--- src/rtl/mips_pipe_pkg.sv ---
// Shared pipeline definitions for the 6-stage MIPS32 core: stall vector
// width, stage index constants, stall vector type and the per-cycle update
// decision used by the inter-stage registers.
package mips_pipe_pkg;

  localparam int STALL_W = 6;

  // Stage indices into the stall vector; stall[i+1] is the stage after stall[i].
  localparam int STG_PC  = 0;
  localparam int STG_IF  = 1;
  localparam int STG_ID  = 2;
  localparam int STG_EX  = 3;
  localparam int STG_MEM = 4;
  localparam int STG_WB  = 5;

  typedef logic [STALL_W-1:0] stall_t;

  // What a pipeline register does on the coming clock edge.
  typedef enum logic [2:0] {
    OP_RESET   = 3'd0,
    OP_FLUSH   = 3'd1,
    OP_BUBBLE  = 3'd2,
    OP_HOLD    = 3'd3,
    OP_ADVANCE = 3'd4
  } stage_op_e;

  // Priority: reset, then flush (ignores stall), then bubble/hold, then advance.
  // A bubble is inserted when this stage stalls but the downstream one does
  // not, so downstream must not see this stage's contents twice.
  function automatic stage_op_e decode_op(input logic rst,
                                          input logic flush,
                                          input logic s_here,
                                          input logic s_next);
    stage_op_e op;
    if (rst)                   op = OP_RESET;
    else if (flush)            op = OP_FLUSH;
    else if (s_here && !s_next) op = OP_BUBBLE;
    else if (s_here)           op = OP_HOLD;
    else                       op = OP_ADVANCE;
    return op;
  endfunction

endpackage

--- src/rtl/pipe_stage_reg_sat_counter.sv ---
// Saturating event counter: counts cycles with inc high, sticks at all-ones.
// Latency: count visible the cycle after the inc cycle.
// Backpressure: none; inc is sampled every cycle.
// Ports: clk, rst (sync, active-high), inc (count this cycle), cnt (value).
module sat_counter #(
  parameter int CNT_W = 16
) (
  input  logic             clk,
  input  logic             rst,
  input  logic             inc,
  output logic [CNT_W-1:0] cnt
);

  logic [CNT_W-1:0] cnt_q;
  logic [CNT_W-1:0] cnt_d;

  always_comb begin
    cnt_d = cnt_q;
    if (inc && (cnt_q != {CNT_W{1'b1}})) begin
      cnt_d = cnt_q + CNT_W'(1);
    end
  end

  always_ff @(posedge clk) begin
    if (rst) cnt_q <= '0;
    else     cnt_q <= cnt_d;
  end

  assign cnt = cnt_q;

endmodule

--- src/rtl/pipe_stage_reg.sv ---
// Inter-stage pipeline register with stall/flush policy (bubble, hold, advance)
// Latency: 1 cycle input->output on advance; no combinational in->out path.
// Backpressure: stall[STAGE_IDX] holds or bubbles depending on stall[STAGE_IDX+1].
// Ports: clk, rst (sync, active-high); stall vector, flush; valid_i/ctrl_i/
//   payload_i in; valid_o/ctrl_o/payload_o registered out; bubble_cnt and
//   flush_cnt saturating profiling counters.
module pipe_stage_reg
  import mips_pipe_pkg::*;
#(
  parameter int STAGE_IDX   = STG_MEM,
  parameter int STALL_W     = mips_pipe_pkg::STALL_W,
  parameter int PAYLOAD_W   = 64,
  parameter int CTRL_W      = 4,
  parameter bit CLR_PAYLOAD = 1'b1,
  parameter int CNT_W       = 16
) (
  input  logic                 clk,
  input  logic                 rst,
  input  logic [STALL_W-1:0]   stall,
  input  logic                 flush,
  input  logic                 valid_i,
  input  logic [CTRL_W-1:0]    ctrl_i,
  input  logic [PAYLOAD_W-1:0] payload_i,
  output logic                 valid_o,
  output logic [CTRL_W-1:0]    ctrl_o,
  output logic [PAYLOAD_W-1:0] payload_o,
  output logic [CNT_W-1:0]     bubble_cnt,
  output logic [CNT_W-1:0]     flush_cnt
);

  logic s_here;
  logic s_next;

  // Only two stall bits matter to this stage; the rest are ignored on purpose.
  logic unused_stall;
  assign unused_stall = ^stall;

  if (STAGE_IDX >= STALL_W) begin : g_bad_stage_idx
    // Only elaborated for an illegal configuration, so it never reaches silicon.
    initial $error("pipe_stage_reg: STAGE_IDX (%0d) must be < STALL_W (%0d)",
                   STAGE_IDX, STALL_W);
    assign s_here = 1'b0;
    assign s_next = 1'b0;
  end else if (STAGE_IDX == STALL_W - 1) begin : g_last_stage
    // Last stage has nothing downstream that could stall it.
    assign s_here = stall[STAGE_IDX];
    assign s_next = 1'b0;
  end else begin : g_mid_stage
    assign s_here = stall[STAGE_IDX];
    assign s_next = stall[STAGE_IDX+1];
  end

  stage_op_e            op;
  logic                 valid_q,   valid_d;
  logic [CTRL_W-1:0]    ctrl_q,    ctrl_d;
  logic [PAYLOAD_W-1:0] payload_q, payload_d;

  always_comb begin
    op        = decode_op(rst, flush, s_here, s_next);
    valid_d   = valid_q;
    ctrl_d    = ctrl_q;
    payload_d = payload_q;
    case (op)
      OP_RESET: begin
        valid_d   = 1'b0;
        ctrl_d    = '0;
        payload_d = '0;
      end
      OP_FLUSH, OP_BUBBLE: begin
        valid_d = 1'b0;
        ctrl_d  = '0;
        // Holding the payload avoids toggling wide datapath flops for nothing.
        if (CLR_PAYLOAD) payload_d = '0;
      end
      OP_ADVANCE: begin
        valid_d   = valid_i;
        // Write enables of an invalid slot must never reach later stages.
        ctrl_d    = ctrl_i & {CTRL_W{valid_i}};
        payload_d = payload_i;
      end
      default: ;  // OP_HOLD keeps everything
    endcase
  end

  always_ff @(posedge clk) begin
    valid_q   <= valid_d;
    ctrl_q    <= ctrl_d;
    payload_q <= payload_d;
  end

  assign valid_o   = valid_q;
  assign ctrl_o    = ctrl_q;
  assign payload_o = payload_q;

  sat_counter #(.CNT_W(CNT_W)) u_bubble_cnt (
    .clk (clk),
    .rst (rst),
    .inc (op == OP_BUBBLE),
    .cnt (bubble_cnt)
  );

  sat_counter #(.CNT_W(CNT_W)) u_flush_cnt (
    .clk (clk),
    .rst (rst),
    .inc (op == OP_FLUSH),
    .cnt (flush_cnt)
  );

endmodule

--- config.mk ---
export PLATFORM = ihp-sg13g2
export DESIGN_NAME = pipe_stage_reg
export DESIGN_NICKNAME = d
export VERILOG_FILES = /design/src/rtl/mips_pipe_pkg.sv /design/src/rtl/pipe_stage_reg_sat_counter.sv /design/src/rtl/pipe_stage_reg.sv
export SDC_FILE = /design/constraint.sdc
export NUM_CORES = 1
export LEC_CHECK = 0
export BUFFER_PORTS_ARGS = -buffer_cell sg13g2_buf_2
export CORE_AREA = 18 18 141 144
export CTS_CLUSTER_SIZE = 8
export DETAILED_ROUTE_END_ITERATION = 8
export DIE_AREA = 0 0 159 162
export HOLD_SLACK_MARGIN = 0.03
export PLACE_DENSITY_LB_ADDON = 0.25
export SYNTH_ARGS = -nofsm -noshare
export SYNTH_HDL_FRONTEND = slang
export SYNTH_SLANG_ARGS = --single-unit
export TNS_END_PERCENT = 1
--- constraint.sdc ---
create_clock -name clk -period 2.6 [get_ports clk]
set_clock_uncertainty 0.05 [all_clocks]
set_input_delay 0.26 -clock clk [delete_from_list [all_inputs] [get_ports clk]]
set_output_delay 0.26 -clock clk [all_outputs]
set_load 0.005 [all_outputs]
==> parameters.txt <==
Parameter                              Value

Logic synthesis
  Mean instance size in the synthesized netlist ... 18.4 um^2
  Synthesis-stage register bit count ... 101
  Post-synthesis instance area ... 8020 um^2
  Main combinational cell family by area after synthesis ... simple AND/OR/NAND/NOR gates
  Area fraction in compound gates after synthesis ... 0.124
  Area share of and/or/nand/nor cells after synthesis ... 0.152
  Library cells used by synthesis ... 28
  Cell types with the largest area share after synthesis ... sg13g2_dfrbpq_1 62%, sg13g2_a22oi_1 9.2%, sg13g2_inv_1 5.5%
  Most common flop cell mapped by yosys ... sg13g2_dfrbpq_1
  Post-synth top area share ... 0.617
  Proportion of synthesized chip area in sequential cells ... 0.617
  Yosys warning total ... 1
  Cells after synthesis ... 436
  Proportion of synthesized area in mux cells ... 0.0204
  Post-synthesis cell type with the largest combined area ... sg13g2_dfrbpq_1
  Xor and xnor area share after synthesis ... 0

Global route
  Wire length of the first global-routing pass ... 26,400 um
  Number of antenna violations at the first check in global routing ... 0
  Overflow left after global routing ... 0
  Number of global-route vias before repair ... 3,950
  Largest net degree at the start of global routing ... 17
  Overall track demand over capacity in global routing ... 0.0900

Placed design
  Final RePlAce weighted congestion ... 0.601
  Placed instance area ... 10,300 um^2
  Placed Instances ... 714
  Half-perimeter wire length after placement ... 14,100 um
  Count of buffers from port buffering ... 174
  Placement-stage worst setup slack ... 926 ps

Timing
  Slew headroom ... 0.873
  Transition time of the tightest slew-check pin ... 319 ps
  Hold Vio Cnt, Final ... 0
  Max-fanout violation count ... 1
  Period minus WS final ... 1350 ps
  Worst hold margin ... 52.3 ps
  Final setup vio count ... 0
  Slack of the critical path ... 1250 ps
  Max-slew violations ... 0
  Final clock period utilization by the worst path ... 0.521
  Maximum frequency from static timing analysis ... 0.739 GHz
  Final setup TNS ... 0 ps
  Setup repair after global routing missed its margin ... no

Drt
  Metal2 routed wirelength after detailed routing ... 9970 um
  Detail-routed net length per standard cell ... 23.4 um
  Via count normalized by instance count ... 5.17
  Metal3 Wirelength ... 7200 um
  Number of DRC markers in iteration 0 ... 162
  Total length of routed Metal4 wires ... 394 um
  Routed Antenna Nets ... 0
  Drt pass-1 iters ... 4
  Total detailed-routing wirelength ... 17,600 um
  Vias ... 3,886
  DRC errors left ... 0

Die
  Overall die area ... 25,800 um^2
  Die height ... 162 um
  Number of placed I/O pins ... 179
  Core ar. ... 15,300 um^2
  Number of tap instances ... 0
  Initial core utilization ... 0.525
  Chip width ... 159 um
  Number of cell rows ... 33

Cells and area
  Top library cells by usage in the layout, fill and taps aside ... 174 x sg13g2_buf_2, 101 x sg13g2_dfrbpq_1, 101 x sg13g2_tiehi
  Core occupancy in the finished layout ... 0.714
  Fin area ... 10,900 um^2
  Most common cell after layout, fill and taps aside ... sg13g2_buf_2
  Fraction of layout instances using a drive strength above 1 ... 0.257
  Syn-to-layout area delta ... 36.0%
  Number of nets in the layout ... 820
  ANT cells ... 0
  Number of cells in the finished layout apart from fillers ... 751

Critical path
  Maximum single-stage delay on the critical path ... 260 ps
  Max FO, Critical Path ... 8
  CP Capture Type ... flip-flop
  WS Path Type ... primary input to flip-flop
  Delay-heaviest family, CP ... buffers and inverters
  Cell mode on critical path ... sg13g2_buf_1
  Required time reported for the critical path endpoint ... 2770 ps
  Worst Setup Start Kind ... primary input
  CP arrival ... 1520 ps
  Critical path, cell by cell ... buf_2 > nor2_2 > and3_1 > buf_1 > buf_1 > buf_1 > a22oi_1 > inv_1
  Standard cell with the maximum stage delay on the critical path ... sg13g2_and3_1
  Sum of buffers and inverters on the critical path ... 5

Clocking
  Post-CTS resize count ... 0
  Number of levels in the clock H-tree ... 4
  Worst-skew pair later-pin latency ... 330 ps
  CTS tree ... done
  Clock transition at the register clock pins on the worst setup and hold paths after CTS ... 40 ps
  Buffer type at the clock tree root ... sg13g2_buf_4
  Number of clock buffers inserted by TritonCTS ... 17
  CTS sink count ... 101
  Worst-case clock buffer depth ... 2

Outcome
  Result of the run ... finished with violations
  Violations in the final reports ... fanout limit

Pwr
  Power per standard cell area ... 288 nW/um^2
  Leakage power total ... 333 nW
  Worst VDD drop ... 6370 uV
  Overall power after layout ... 3.14 mW

Run
  Maximum Capacitance Violations ... 0

Worst hold path
  Hold WC Path Type ... primary input to flip-flop
worst reg2reg max path, delay by kind of cell (launching register included):
| kind | cells | stage delay [ps] |
|---|---|---|
| flip-flops | 1 | 240 |
| multiplexers | 1 | 200 |
| AND/OR/NAND/NOR | 3 | 720 |
per-layer routing:
metal,share of wire,up-vias,GRT usage
Metal1,-,2109,-
Metal2,0.57,1713,0.239
Metal3,0.41,64,0.134
Metal4,0.022,0,0.00107
Metal5,0,-,0
power breakdown:
part	switching [mW]	internal [mW]
logic	0.0709	0.0663
clock network	0.376	0.477
registers	0.0129	2.14
worst paths after layout:
check	start	to	slack, ps	cells past startpoint
worst max-delay path	flush	payload_o[19]	1250	8
worst min register to register	valid_o	valid_o	260	1
worst min-delay path	payload_i[36]	payload_o[36]	50	3
worst max register to register	u_bubble_cnt.cnt[0]	u_bubble_cnt.cnt[10]	1290	4
sequential cells by signal, summed over array words and instances, names as in the netlist:
| name | flops |
|---|---|
| valid_o | 1 |
| u_bubble_cnt.cnt | 16 |
| payload_o | 64 |
| u_flush_cnt.cnt | 16 |
| ctrl_o | 4 |
cell usage after synthesis, types with 3 or more instances:
library cell	count
sg13g2_nor2b_1	11
sg13g2_a21oi_1	16
sg13g2_or3_1	6
sg13g2_nor3_1	13
sg13g2_inv_1	81
sg13g2_nand2_1	13
sg13g2_dfrbpq_1	101
sg13g2_o21ai_1	5
sg13g2_a221oi_1	3
sg13g2_nor2_1	16
sg13g2_nand2b_1	3
sg13g2_nand3_1	16
sg13g2_nand4_1	9
sg13g2_buf_2	9
sg13g2_buf_1	15
sg13g2_and2_1	9
sg13g2_and4_1	10
sg13g2_nor4_1	6
sg13g2_and3_1	7
sg13g2_mux2_1	9
sg13g2_a22oi_1	68
cells by family (layout without fill, tap and decap cells):
family | count (synthesis) | in the layout
AND/OR/NAND/NOR | 124 | 124
flip-flops | 101 | 101
multiplexers | 9 | 9
buffers and inverters | 107 | 322
other | 1 | 101
AO/OA/AOI/OAI | 94 | 94
area by class of cell:
| class | count | area (um^2) |
|---|---|---|
| Sequential cell | 101 | 4950 |
| Clock inverter | 11 | 59.9 |
| Timing Repair Buffer | 213 | 1940 |
| Clock buffer | 17 | 392 |
| Inverter | 81 | 441 |
| Multi-Input combinational cell | 227 | 2380 |
| Fill cell | 716 | 4370 |
| Tie cell | 101 | 733 |
timing repair:
item / 4_1_cts / 5_1_grt
setup buffers: 0 / 0
hold endpoints to repair: 0 / 9
hold buffers: 0 / 9
No activity file was read; power rests on OpenSTA's default activity.
